[src/rtl/branch_history_tracker_pkg.sv]
// Shared constants, FSM encoding and in-flight entry layout for the branch history tracker.
package branch_history_tracker_pkg;

  localparam int unsigned GHR_W = 3;
  localparam int unsigned DEPTH = 4;
  localparam int unsigned PTR_W = 2;
  localparam int unsigned CNT_W = PTR_W + 1;
  localparam int unsigned MCNT_W = 8;

  typedef enum logic {
    IDLE      = 1'b0,
    WAIT_PRED = 1'b1
  } bht_state_t;

  typedef struct packed {
    logic [GHR_W-1:0] snapshot;
    logic             pred;
  } bq_entry_t;

endpackage

[src/rtl/branch_inflight_fifo.sv]
// In-order queue of predicted, unresolved branches; clear empties it in one edge.
module branch_inflight_fifo
  import branch_history_tracker_pkg::*;
(
  input  logic      clk,
  input  logic      reset,
  input  logic      push,
  input  bq_entry_t push_entry,
  input  logic      pop,
  input  logic      clear,
  output logic      full,
  output logic      empty,
  output bq_entry_t head
);

  bq_entry_t        mem [DEPTH];
  logic [PTR_W-1:0] wr_ptr;
  logic [PTR_W-1:0] rd_ptr;
  logic [CNT_W-1:0] count;

  assign full  = (count == CNT_W'(DEPTH));
  assign empty = (count == '0);
  assign head  = mem[rd_ptr];

  // Pointer and occupancy tracking; pointers wrap naturally at DEPTH.
  always_ff @(posedge clk) begin
    if (!reset) begin
      wr_ptr <= '0;
      rd_ptr <= '0;
      count  <= '0;
    end else if (clear) begin
      wr_ptr <= '0;
      rd_ptr <= '0;
      count  <= '0;
    end else begin
      if (push) wr_ptr <= wr_ptr + PTR_W'(1);
      if (pop)  rd_ptr <= rd_ptr + PTR_W'(1);
      case ({push, pop})
        2'b10:   count <= count + CNT_W'(1);
        2'b01:   count <= count - CNT_W'(1);
        default: count <= count;
      endcase
    end
  end

  // Entry storage; contents are don't-care until written.
  always_ff @(posedge clk) begin
    if (push && !clear) mem[wr_ptr] <= push_entry;
  end

endmodule

[src/rtl/branch_history_tracker.sv]
// Speculative global history owner: PHT lookup sequencing, in-flight tracking and mispredict repair.
module branch_history_tracker
  import branch_history_tracker_pkg::*;
(
  input  logic             clk,
  input  logic             reset,
  input  logic             fetch_valid,
  output logic             fetch_ready,
  output logic             pred_valid,
  output logic             pred_taken,
  input  logic             resolve_valid,
  input  logic             resolve_taken,
  output logic             resolve_ready,
  output logic [GHR_W-1:0] ghr_out,
  output logic             pht_update,
  output logic             pht_taken,
  input  logic             pht_predicted,
  output logic             flush,
  output logic [7:0]       mispredict_count
);

  bht_state_t        state;
  bht_state_t        state_d;
  logic [GHR_W-1:0]  spec_ghr;
  logic [GHR_W-1:0]  spec_ghr_d;
  logic              fetch_fire;
  logic              resolve_fire;
  logic              mispredict;
  logic              q_push;
  logic              q_full;
  logic              q_empty;
  bq_entry_t         q_head;
  bq_entry_t         q_push_entry;
  logic              flush_q;
  logic [MCNT_W-1:0] mcount_q;

  branch_inflight_fifo u_fifo (
    .clk        (clk),
    .reset      (reset),
    .push       (q_push),
    .push_entry (q_push_entry),
    .pop        (resolve_fire),
    .clear      (mispredict),
    .full       (q_full),
    .empty      (q_empty),
    .head       (q_head)
  );

  // State, history, flush pulse and saturating mispredict counter.
  always_ff @(posedge clk) begin
    if (!reset) begin
      state    <= IDLE;
      spec_ghr <= '0;
      flush_q  <= 1'b0;
      mcount_q <= '0;
    end else begin
      state    <= state_d;
      spec_ghr <= spec_ghr_d;
      flush_q  <= mispredict;
      if (mispredict && (mcount_q != {MCNT_W{1'b1}})) mcount_q <= mcount_q + MCNT_W'(1);
    end
  end

  // Handshakes, next state, history update and PHT-facing outputs; resolve wins over fetch.
  always_comb begin
    state_d       = state;
    spec_ghr_d    = spec_ghr;
    resolve_ready = (state == IDLE) && !q_empty;
    resolve_fire  = reset && resolve_valid && resolve_ready;
    fetch_ready   = (state == IDLE) && !q_full && !(resolve_valid && resolve_ready);
    fetch_fire    = reset && fetch_valid && fetch_ready;
    mispredict    = resolve_fire && (resolve_taken != q_head.pred);
    q_push        = reset && (state == WAIT_PRED);
    q_push_entry  = '{snapshot: spec_ghr, pred: pht_predicted};
    pred_valid    = q_push;
    pred_taken    = q_push && pht_predicted;
    pht_update    = resolve_fire;
    pht_taken     = resolve_fire && resolve_taken;
    ghr_out       = resolve_fire ? q_head.snapshot : spec_ghr;

    case (state)
      IDLE: begin
        if (fetch_fire) state_d = WAIT_PRED;
      end
      WAIT_PRED: begin
        state_d = IDLE;
      end
      default: state_d = IDLE;
    endcase

    if (q_push) begin
      spec_ghr_d = {spec_ghr[GHR_W-2:0], pht_predicted};
    end else if (mispredict) begin
      spec_ghr_d = {q_head.snapshot[GHR_W-2:0], resolve_taken};
    end
  end

  assign flush            = flush_q;
  assign mispredict_count = mcount_q;

endmodule

[config.mk]
export PLATFORM = ihp-sg13g2
export DESIGN_NAME = branch_history_tracker
export DESIGN_NICKNAME = d
export VERILOG_FILES = /design/src/rtl/branch_history_tracker_pkg.sv /design/src/rtl/branch_inflight_fifo.sv /design/src/rtl/branch_history_tracker.sv
export SDC_FILE = /design/constraint.sdc
export NUM_CORES = 1
export LEC_CHECK = 0
export BUFFER_PORTS_ARGS = -buffer_cell sg13g2_buf_2
export CAP_MARGIN = 15
export CORE_ASPECT_RATIO = 1.1
export CORE_MARGIN = 17
export CORE_UTILIZATION = 50
export CTS_CLUSTER_DIAMETER = 30
export DETAILED_ROUTE_END_ITERATION = 10
export GPL_ROUTABILITY_DRIVEN = 1
export HOLD_SLACK_MARGIN = 0.02
export PLACE_DENSITY = 0.72
export SYNTH_ARGS = -nofsm -noshare
export SYNTH_HDL_FRONTEND = slang
export SYNTH_SLANG_ARGS = --single-unit
[constraint.sdc]
create_clock -name clk -period 3.8 [get_ports clk]
set_clock_uncertainty 0.15 [all_clocks]
set_input_delay 0.76 -clock clk [delete_from_list [all_inputs] [get_ports clk]]
set_output_delay 0.76 -clock clk [all_outputs]
set_load 0.05 [all_outputs]
[ihp-sg13g2_excerpts/config.mk]
# Excerpt of ihp-sg13g2/config.mk
# The design's config.mk overrides what is set with ?=.
export DONT_USE_CELLS += \
sg13g2_lgcp_1 \
sg13g2_sighold \
sg13g2_slgcp_1 \
sg13g2_dfrbp_2
export IO_PLACER_V ?= Metal2
export IO_PLACER_H ?= Metal3
export MIN_ROUTING_LAYER    ?= Metal2
export MAX_ROUTING_LAYER    ?= Metal5
[ihp-sg13g2_excerpts/tech.lef]
# Excerpt of ihp-sg13g2/lef/sg13g2_tech.lef
LAYER Metal2
  TYPE ROUTING ;
  DIRECTION VERTICAL ;
  PITCH 0.48 ;
  WIDTH 0.20 ;
END Metal2
LAYER Metal3
  TYPE ROUTING ;
  DIRECTION HORIZONTAL ;
  PITCH 0.42 ;
  WIDTH 0.20 ;
END Metal3
LAYER Metal4
  TYPE ROUTING ;
  DIRECTION VERTICAL ;
  PITCH 0.48 ;
  WIDTH 0.20 ;
END Metal4
LAYER Metal5
  TYPE ROUTING ;
  DIRECTION HORIZONTAL ;
  PITCH 0.42 ;
  WIDTH 0.20 ;
END Metal5
# Excerpt of ihp-sg13g2/lef/sg13g2_stdcell.lef
SITE CoreSite
  CLASS CORE ;
  SIZE 0.48 BY 3.78 ;
END CoreSite
[ihp-sg13g2_excerpts/setRC.tcl]
# Excerpt of ihp-sg13g2/setRC.tcl
# Resistance in kohm and capacitance in pF, per um of wire. Final timing uses extracted values instead.
set_layer_rc -layer Metal2 -resistance 2.53519E-03 -capacitance 1.69121E-04
set_layer_rc -layer Metal3 -resistance 1.54329E-03 -capacitance 1.82832E-04
set_layer_rc -layer Metal4 -resistance 6.31424E-04 -capacitance 1.66454E-04
set_layer_rc -layer Metal5 -resistance 6.84051E-04 -capacitance 8.57431E-05
set_wire_rc -signal -resistance 2.07259E-03 -capacitance 1.73072E-04
set_wire_rc -clock -resistance 2.48603E-03 -capacitance 1.44812E-04
[ihp-sg13g2_excerpts/cells.lib]
/* Parts of the Liberty data used for synthesis and timing (excerpt, values as in the source).
   Cells: for some kinds of gate, the type with the most instances after synthesis (run 1). It also
   covers part of the worst setup path after layout (run 1). Delay tables are given for some arcs of
   that path, cut to the rows and columns near its slews and loads. Where several tables fit an
   arc's edges, the slowest sets its delay; tables that set no delay on this path are left out.
   Everything else is left out. */
/* ihp-sg13g2/lib/sg13g2_stdcell_typ_1p20V_25C.lib */
library (sg13g2_stdcell_typ_1p20V_25C) {
  delay_model : table_lookup;
  capacitive_load_unit (1,pf);
  leakage_power_unit : "1pW";
  time_unit : "1ns";
  voltage_unit : "1V";
  nom_temperature : 25;
  nom_voltage : 1.2;
  operating_conditions (sg13g2_stdcell_typ_1p20V_25C) {
    process : 1;
    temperature : 25;
    voltage : 1.2;
  }
  lu_table_template (TIMING_DELAY_7x7ds1) {
    variable_1 : input_net_transition;
    variable_2 : total_output_net_capacitance;
  }
  cell (sg13g2_buf_1) {
    area : 7.2576;
    pin (X) {
      direction : "output";
      function : "A";
      max_capacitance : 0.3;
      timing () {
        related_pin : "A";
        timing_sense : positive_unate;
        timing_type : combinational;
        cell_rise (TIMING_DELAY_7x7ds1) {
          index_1 ("0.0966, 0.174");
          index_2 ("0.0234, 0.039");
          values ( \
            "0.149228, 0.192875", \
            "0.170779, 0.214343" \
          );
        }
      }
    }
    pin (A) {
      direction : "input";
      capacitance : 0.00226339;
    }
  }
  cell (sg13g2_buf_2) {
    area : 9.072;
    pin (X) {
      direction : "output";
      function : "A";
      max_capacitance : 0.6;
      timing () {
        related_pin : "A";
        timing_sense : positive_unate;
        timing_type : combinational;
        cell_rise (TIMING_DELAY_7x7ds1) {
          index_1 ("0.0186, 0.0966");
          index_2 ("0.001, 0.0468");
          values ( \
            "0.0560683, 0.126202", \
            "0.0935084, 0.164723" \
          );
        }
        cell_fall (TIMING_DELAY_7x7ds1) {
          index_1 ("0.0186, 0.0966, 0.174");
          index_2 ("0.0468, 0.078, 0.1296");
          values ( \
            "0.122568, 0.157706, 0.215185", \
            "0.160149, 0.195372, 0.252816", \
            "0.185907, 0.221283, 0.278717" \
          );
        }
      }
    }
    pin (A) {
      direction : "input";
      capacitance : 0.00261926;
    }
  }
  cell (sg13g2_dfrbpq_1) {
    area : 48.9888;
    cell_leakage_power : 510.516;
    pin (Q) {
      direction : "output";
      function : "IQ";
      max_capacitance : 0.3;
    }
    pin (CLK) {
      direction : "input";
      capacitance : 0.00276968;
    }
    pin (D) {
      direction : "input";
      capacitance : 0.00141962;
    }
    pin (RESET_B) {
      direction : "input";
      capacitance : 0.00508666;
    }
    ff (IQ,IQN) {
      clear : "RESET_B'";
      clocked_on : "CLK";
      next_state : "D";
    }
  }
  cell (sg13g2_inv_1) {
    area : 5.4432;
    cell_leakage_power : 63.0032;
    pin (Y) {
      direction : "output";
      function : "!(A)";
      max_capacitance : 0.3;
      timing () {
        related_pin : "A";
        timing_sense : negative_unate;
        timing_type : combinational;
        cell_rise (TIMING_DELAY_7x7ds1) {
          index_1 ("0.0186, 0.0966");
          index_2 ("0.0234, 0.039");
          values ( \
            "0.0848969, 0.128137", \
            "0.127379, 0.172342" \
          );
        }
      }
    }
    pin (A) {
      direction : "input";
      capacitance : 0.00286745;
    }
  }
  cell (sg13g2_mux2_1) {
    area : 18.144;
    cell_leakage_power : 246.339;
    pin (X) {
      direction : "output";
      function : "(!S*A0)+(S*A1)";
      max_capacitance : 0.3;
      timing () {
        related_pin : "S";
        timing_sense : negative_unate;
        timing_type : combinational;
        when : "(A0 * !A1)";
        cell_fall (TIMING_DELAY_7x7ds1) {
          index_1 ("0.0966, 0.174");
          index_2 ("0.001, 0.0234");
          values ( \
            "0.171992, 0.237997", \
            "0.193266, 0.259153" \
          );
        }
      }
    }
    pin (A0) {
      direction : "input";
      capacitance : 0.00278055;
    }
    pin (A1) {
      direction : "input";
      capacitance : 0.00288461;
    }
    pin (S) {
      direction : "input";
      capacitance : 0.00505031;
    }
  }
  cell (sg13g2_nand2_1) {
    area : 7.2576;
    cell_leakage_power : 81.2456;
    pin (Y) {
      direction : "output";
      function : "!(A*B)";
      max_capacitance : 0.3;
    }
    pin (A) {
      direction : "input";
      capacitance : 0.00288593;
    }
    pin (B) {
      direction : "input";
      capacitance : 0.00297812;
    }
  }
  cell (sg13g2_nand3b_1) {
    area : 12.7008;
    pin (Y) {
      direction : "output";
      function : "!(!A_N*B*C)";
      max_capacitance : 0.3;
      timing () {
        related_pin : "B";
        timing_sense : negative_unate;
        timing_type : combinational;
        cell_fall (TIMING_DELAY_7x7ds1) {
          index_1 ("0.0186, 0.0966");
          index_2 ("0.001, 0.0234, 0.039");
          values ( \
            "0.0562315, 0.19242, 0.285745", \
            "0.0810279, 0.225939, 0.319727" \
          );
        }
      }
    }
    pin (A_N) {
      direction : "input";
      capacitance : 0.00222256;
    }
    pin (B) {
      direction : "input";
      capacitance : 0.00297309;
    }
    pin (C) {
      direction : "input";
      capacitance : 0.00298984;
    }
  }
  cell (sg13g2_nor3_1) {
    area : 9.072;
    cell_leakage_power : 95.0841;
    pin (Y) {
      direction : "output";
      function : "!(A+B+C)";
      max_capacitance : 0.3;
    }
    pin (A) {
      direction : "input";
      capacitance : 0.00301098;
    }
    pin (B) {
      direction : "input";
      capacitance : 0.00302226;
    }
    pin (C) {
      direction : "input";
      capacitance : 0.00289876;
    }
  }
}
# Use of the excerpt's cells after synthesis (run 1)
# synth_cells_by_type
cell,n,area_um2
dfrbpq_1,38,1861.6
mux2_1,24,435.5
inv_1,13,70.8
nor3_1,11,99.8
nand2_1,10,72.6
buf_1,5,36.3
nand3b_1,2,25.4
buf_2,2,18.1
other types (22),75,925.3
total,180,3545.3

# Cell delays on the worst setup path of the routed design (run 1)
# Extracted parasitics: loads include the wires, and delays are computed at the effective capacitance, not at the whole load.
# layout_launch
path_kind,input -> output
port_arrival_ns,0.7600
# layout_arcs
cell,pins,edges,input_wire_delay_ns,in_slew_ns,fanout,output_load_pF,arc_delay_ns
buf_2,A -> X,rise -> rise,0.0000,0.0001,7,0.0276,0.0876
nand3b_1,B -> Y,rise -> fall,0.0003,0.0651,5,0.0187,0.1827
nand2b_1,A_N -> Y,fall -> fall,0.0001,0.1764,3,0.0107,0.1572
inv_1,A -> Y,fall -> rise,0.0001,0.0765,7,0.0308,0.1373
buf_1,A -> X,rise -> rise,0.0006,0.1338,5,0.0346,0.1905
mux2_1,S -> X,rise -> fall,0.0005,0.1468,1,0.0034,0.1928
buf_2,A -> X,fall -> fall,0.0000,0.0380,1,0.0526,0.1380
# layout_capture
arrival_ns,1.8486
t_required_ns,2.8900
slack_ns,1.0414

==> impl_metrics.csv, run 1 <==
group,metric,value,unit
sta,fmax,363,MHz
routing,wl,5460,µm
final_layout,regArea,1860,µm²
routing,drtAntennaViolNets,0,
routing,first_iter_violations,68,
synth,synth-main-ff-cell,"dfrbpq_1",
final_layout,fillers,358,
min_path,hp-class,"flip-flop to flip-flop",
final_layout,layout_common_cells,"38 x dfrbpq_1, 38 x tiehi, 24 x mux2_1, 23 x buf_2, 15 x inv_1",
synth,yosysSeqAreaShare,52.5,%
final_layout,final_nets,257,
critical_path,critPathMostFrequentCell,"buf_2",
routing,viasPerCell,5.57,
grt,overflow,0,
routing,wl_metal3,2640,µm
sta,fin_crit,2.76,ns
routing,vias,1399,
placed_design,place_ws,1.04,ns
sta,setup_violations,0,
critical_path,critPathLaunchType,"primary input",
sta,min_period_over_period,72.6,%
critical_path,cp_top_family,"buffers and inverters",
critical_path,cpPeakStageDelay,0.19,ns
synth,syn_area,3550,µm²
grt,grt.total_usage,5.99,%
power,p_per_area,214,nW/µm²
critical_path,cp-startpoint,"reset",
synth,synth_top_area_cell,"dfrbpq_1",
critical_path,crit_cells,7,
flow_run,maxCapViolations,0,
grt,antenna_found_initial,0,
clock_tree,post_cts_resized,0,
grt,grt_pass1_vias,1559,
synth,yosys_register_bits,38,
routing,drcViolationCount,0,
critical_path,cp-end-kind,"primary output",
synth,synth_top_cell_area_share,52.5,%
placed_design,placed_area,3980,µm²
power,ir_drop,1490,µV
floorplanning,initial_core_util,53.5,%
floorplanning,rows,22,
floorplanning,io_pins,24,
clock_tree,cts_made_buffers,9,
sta,slew-limit-headroom,82.4,%
final_layout,areaGrowthSynthToFinish,16.3,%
critical_path,worst-path-buf-inv,4,
critical_path,critPathArrivalTime,1.85,ns
clock_tree,cts_sinks,38,
critical_path,criticalPathCategory,"primary input to primary output",
clock_tree,h-tree-depth,3,
sta,hold_violations,0,
critical_path,required,2.89,ns
clock_tree,clockBufferDepth,2,
sta,drv_fanout,0,
placed_design,gp_congestion,0.499,
grt,grt_pass1_wl,9010,µm
routing,routed-wl-metal4,12,µm
critical_path,ff2ff_path_depth,4,
synth,synth_cell_types,30,
critical_path,cp_max_fo,7,
sta,worst_pin_slew,0.442,ns
routing,drt-metal2-wl,2800,µm
critical_path,crit_slowest_cell,"buf_1",
final_layout,diodes,0,
floorplanning,die-width,114,µm
synth,synth_cells,180,
clock_tree,cts_tree,"done",
synth,synth_area_leaders,"dfrbpq_1 53%, mux2_1 12%, mux4_1 4.3%, nor3_1 2.8%, nor2_1 2.3%",
synth,avgSynthCellArea,19.7,µm²
run_status,status,"complete, no violations",
sta,tns,0,ns
floorplanning,die-area,14000,µm²
clock_tree,clockRootBuffer,"buf_4",
clock_tree,postCtsHoldBufs,0,
critical_path,r2r-end,"u_fifo.count[2]$_SDFFE_PP0P_",
critical_path,cp-endpoint,"ghr_out[0]",
clock_tree,clk_latency,0.22,ns
final_layout,final_layout_size_suffix_gt1_share,13.1,%
power,power.leakage,171,nW
floorplanning,core_area,6630,µm²
routing,dr.pass1.iters,4,
clock_tree,cts_setup_buffers,0,
critical_path,rrSetupSlack,2.14,ns
critical_path,crit_chain,"buf_2, nand3b_1, nand2b_1, inv_1, buf_1, mux2_1, buf_2",
sta,setup_ws,1.04,ns
final_layout,fin_area,4120,µm²
final_layout,multi_input_area,1510,µm²
final_layout,fin_cells,251,
synth,yosysWarnings,1,
placed_design,io_buffers,23,
grt,grt_max_degree,9,
sta,grt_setup_unrepaired,"no",
placed_design,place_hpwl,4100,µm
placed_design,dp_cells,240,
routing,route.detailed.wl_per_inst,21.7,µm
floorplanning,dieHeight,122,µm
clock_tree,clk_pin_slew,0.04,ns
sta,maxSlewViolCount,0,
floorplanning,nWellTaps,0,
==> cells in the mapped netlist (2+ instances only) <==
cell and number:
nand3_1 8, dfrbpq_1 38, nor3_1 11, and4_1 3
nor4_1 4, o21ai_1 7, buf_2 2, nand2_1 10
and3_1 3, xor2_1 2, mux2_1 24, inv_1 13
buf_1 5, mux4_1 4, nor2_1 11, nand3b_1 2
nand4_1 3, a21oi_1 5, xnor2_1 2, a21o_1 2
and2_1 8, a221oi_1 5
==> through the flow <==
| stage | hold WS, ns | power [mW] | util (%) |
|---|---|---|---|
| after floorplan | 0.141 | 0.681 | - |
| after global placement | 0.149 | 0.711 | 60.1 |
| after detailed placement | 0.157 | 0.711 | 60.1 |
| after CTS | 0.169 | 0.890 | 62.2 |
| after global routing | 0.183 | 0.916 | 62.2 |
| final | 0.169 | 0.883 | 62.2 |
==> worst min path at each step <==
stage                                        startpoint                             to  slack (ns)  cells after the start
after floorplan           u_fifo.rd_ptr[0]$_SDFFE_PP0P_                      flip-flop        0.14                      2
after global placement    u_fifo.rd_ptr[0]$_SDFFE_PP0P_  u_fifo.rd_ptr[0]$_SDFFE_PP0P_        0.15                      2
after detailed placement  u_fifo.rd_ptr[0]$_SDFFE_PP0P_  u_fifo.rd_ptr[0]$_SDFFE_PP0P_        0.16                      2
after CTS                 u_fifo.rd_ptr[0]$_SDFFE_PP0P_  u_fifo.rd_ptr[0]$_SDFFE_PP0P_        0.17                      2
after global routing         u_fifo.mem[0][1]$_DFFE_PP_     u_fifo.mem[0][1]$_DFFE_PP_        0.18                      1
final                     u_fifo.rd_ptr[0]$_SDFFE_PP0P_  u_fifo.rd_ptr[0]$_SDFFE_PP0P_        0.17                      2
==> power breakdown <==
group	internal (mW)	switching [mW]
clock network	0.0883	0.0895
registers	0.575	0.0128
logic	0.0457	0.0715
total	0.709	0.174
==> flip-flops by register name (all words and copies together), names as in the netlist, named ones only <==
register,cells
flush,1
mispredict_count,8
spec_ghr,3
state,1
u_fifo.count,3
u_fifo.mem,16
u_fifo.rd_ptr,2
u_fifo.wr_ptr,2
==> worst reg2reg max path, stage by stage, from the launching register on <==
cell and delay (ns):
dfrbpq_1 0.31, mux4_1 0.35, xnor2_1 0.31, o21ai_1 0.23, nor4_1 0.18
==> area by class of cell <==
class,instances,area share [%]
Timing Repair Buffer,31,6.47
Clock buffer,9,3.17
Inverter,13,1.72
Tie cell,38,6.69
Sequential cell,38,45.2
Multi-Input combinational cell,120,36.5
Clock inverter,2,0.264
==> routing by layer <==
layer,global-route usage (%),up-vias,part of all wire [%]
Metal5,0,-,0
Metal4,0,0,0.22
Metal3,10.0,4,48
Metal2,14.5,609,51
Metal1,-,786,-
==> logic make-up (layout without fill, tap and decap cells) <==
group | count (synthesis) | in the layout | share of synthesized area [%]
buf+inv | 21 | 55 | 4.81
compound gates | 20 | 20 | 6.14
flops | 38 | 38 | 52.5
simple gates | 68 | 68 | 18.1
mux | 28 | 28 | 16.6
other cells | 1 | 38 | 0.205
xor+xnor | 4 | 4 | 1.64
No activity file was read; power rests on OpenSTA's default activity.
==> inputs of run 2 (changes only) <==
--- a/config.mk
+++ b/config.mk
@@ -14,7 +14,7 @@
 export DETAILED_ROUTE_END_ITERATION = 10
 export GPL_ROUTABILITY_DRIVEN = 1
 export HOLD_SLACK_MARGIN = 0.02
-export PLACE_DENSITY = 0.72
+export PLACE_DENSITY = 0.75
 export SYNTH_ARGS = -nofsm -noshare
 export SYNTH_HDL_FRONTEND = slang
 export SYNTH_SLANG_ARGS = --single-unit
==> constraint.sdc (replaced) <==
create_clock -name clk -period 2.25 [get_ports clk]
set_clock_uncertainty 0.15 [all_clocks]
set_input_delay 0.45 -clock clk [delete_from_list [all_inputs] [get_ports clk]]
set_output_delay 0.45 -clock clk [all_outputs]
set_load 0.05 [all_outputs]
==> run 2 against run 1 <==
Net effect: combinational power is 73% higher; routed wire length is 9.9% higher; flip-flop and latch count stayed put; via count is 4.2% higher; non-clock buffer count is 1 higher; cell count is 0.40% higher; sequential share of layout area is 0.079 points lower; critical path type unchanged; critical endpoint is now ghr_out[2]; largest cell class unchanged; highest routed layer unchanged.
==> impl_metrics.csv, run 2 (synthesis gave the netlist of run 1 again) <==
group,metric,value,unit
sta,fin_crit,1.92,ns
grt,grt_pass1_wl,9590,µm
routing,wl,6000,µm
grt,antenna_found_initial,0,
grt,overflow,0,
placed_design,gp_congestion,0.482,
critical_path,rrSetupSlack,0.55,ns
sta,tns,0,ns
grt,grt_pass1_vias,1495,
clock_tree,post_cts_resized,0,
power,p_sw,0.299,mW
critical_path,crit_slowest_cell,"mux2_1",
sta,maxSlewViolCount,0,
power,p_per_area,362,nW/µm²
floorplanning,io_pins,24,
clock_tree,clk_latency,0.22,ns
final_layout,largest-register,"u_fifo.mem",
routing,route.detailed.wl_per_inst,23.8,µm
critical_path,cp_top_family,"buffers and inverters",
routing,vias,1458,
sta,worst_pin_slew,0.434,ns
critical_path,criticalPathCategory,"primary input to primary output",
power,p_comb_share,13.5,%
critical_path,required,1.65,ns
clock_tree,clk_pin_slew,0.04,ns
critical_path,critPathArrivalTime,1.32,ns
power,ir_drop,2660,µV
sta,grt_setup_unrepaired,"no",
final_layout,areaGrowthSynthToFinish,16.5,%
critical_path,cp-startpoint,"reset",
sta,hold_violations,0,
run_status,status,"complete, no violations",
placed_design,place_hpwl,4640,µm
sta,setup_violations,0,
routing,dr.pass1.iters,4,
critical_path,cp_max_fo,8,
sta,fmax,521,MHz
power,internal_power,1.20,mW
critical_path,worst-path-buf-inv,3,
clock_tree,cts_setup_buffers,0,
floorplanning,dieHeight,122,µm
sta,slew-limit-headroom,82.7,%
final_layout,final_nets,258,
clock_tree,clockRootBuffer,"buf_4",
flow_run,maxCapViolations,0,
critical_path,ff2ff_path_depth,4,
min_path,hold_start,"u_fifo.rd_ptr[0]$_SDFFE_PP0P_",
critical_path,cp-endpoint,"ghr_out[2]",
clock_tree,cts_sinks,38,
min_path,hp-class,"flip-flop to flip-flop",
routing,first_iter_violations,72,
routing,drtAntennaViolNets,0,
clock_tree,cts_tree,"done",
clock_tree,postCtsHoldBufs,0,
critical_path,crit_cells,6,
power,p_sw_share,20.0,%
routing,routed-wl-metal4,54,µm
critical_path,crit_chain,"buf_2, nand3b_1, nand2b_1, inv_1, mux2_1, buf_2",
routing,wl_metal3,2470,µm
floorplanning,nWellTaps,0,
routing,drt-metal2-wl,3480,µm
floorplanning,core_area,6630,µm²
critical_path,cp-end-kind,"primary output",
critical_path,critPathLaunchType,"primary input",
floorplanning,die-width,114,µm
sta,drv_fanout,0,
routing,drcViolationCount,0,
routing,viasPerCell,5.79,
clock_tree,cts_made_buffers,9,
sta,min_period_over_period,85.3,%
power,p_seq_share,66.4,%
power,power.leakage,169,nW
critical_path,r2r-end,"u_fifo.count[2]$_SDFFE_PP0P_",
placed_design,io_buffers,23,
floorplanning,rows,22,
final_layout,diodes,0,
clock_tree,clockBufferDepth,2,
critical_path,cpPeakStageDelay,0.21,ns
clock_tree,h-tree-depth,3,
final_layout,largest_reg_flops,16,
final_layout,postLayoutCoreUtil,62.3,%
routing,highest_layer,"Metal4",
power,clkPwrFrac,20.0,%
critical_path,critPathMostFrequentCell,"buf_2",
grt,grt.total_usage,6.48,%
grt,grt_max_degree,9,
floorplanning,die-area,14000,µm²
final_layout,layout_common_cells,"38 x dfrbpq_1, 38 x tiehi, 24 x mux2_1, 23 x buf_2, 15 x inv_1",
floorplanning,initial_core_util,53.5,%
final_layout,final_layout_size_suffix_gt1_share,13.1,%
## run 2: changes by cell type in the layout (fill, tap and decap cells not counted)
cell,previous run,this run
buf_1,8,9
## run 2: per-stage QoR
| step | setup slack [ns] | power [mW] | std cells | hold slack, ns | area [µm²] |
|---|---|---|---|---|---|
| after detailed placement | 0.329 | 1.21 | 241 | 0.150 | 3990 |
| after global placement | 0.360 | 1.20 | 241 | 0.147 | 3990 |
| after global routing | 0.231 | 1.56 | 252 | 0.179 | 4130 |
| after floorplan | 0.168 | 1.15 | 217 | 0.141 | 3810 |
| final | 0.330 | 1.50 | 252 | 0.163 | 4130 |
| after CTS | 0.315 | 1.50 | 252 | 0.162 | 4130 |
## run 2: cell type report
class                   count  area, µm²
inverters                  13       70.8
fillers                   357       2500
repair buffers             32        274
tie cells                  38        276
multi-input cells         120       1510
clock inverters             2       10.9
clock buffers               9        131
flip-flops and latches     38       1860
## run 2: worst min path at each step
stage               slack (ns)                             to  cells past startpoint
finish                    0.16  u_fifo.rd_ptr[0]$_SDFFE_PP0P_                      2
CTS                       0.16                      flip-flop                      2
detailed placement        0.15                      flip-flop                      2
global placement          0.15                      flip-flop                      2
global route              0.18                      flip-flop                      2
floorplan                 0.14                      flip-flop                      2
## run 2: power by group through the flow
stage               clock (mW)  sequential (mW)  combinational (mW)
finish                   0.300            0.994               0.202
global route             0.335            0.997               0.224
CTS                      0.306            0.994               0.202
detailed placement           0             1.01               0.201
global placement             0             1.00               0.199
floorplan                    0            0.999               0.151
## run 2: metal layers
metal | global-route usage [%] | up-vias
Metal1 | - | 784
Metal2 | 17.5 | 661
Metal3 | 9.43 | 13
Metal4 | 0 | 0
Metal5 | 0 | -
## run 2: worst min-delay path, stage by stage, from the launching register on
cell	delay (ns)
dfrbpq_1	0.18
nand2_1	0.04
a21oi_1	0.06
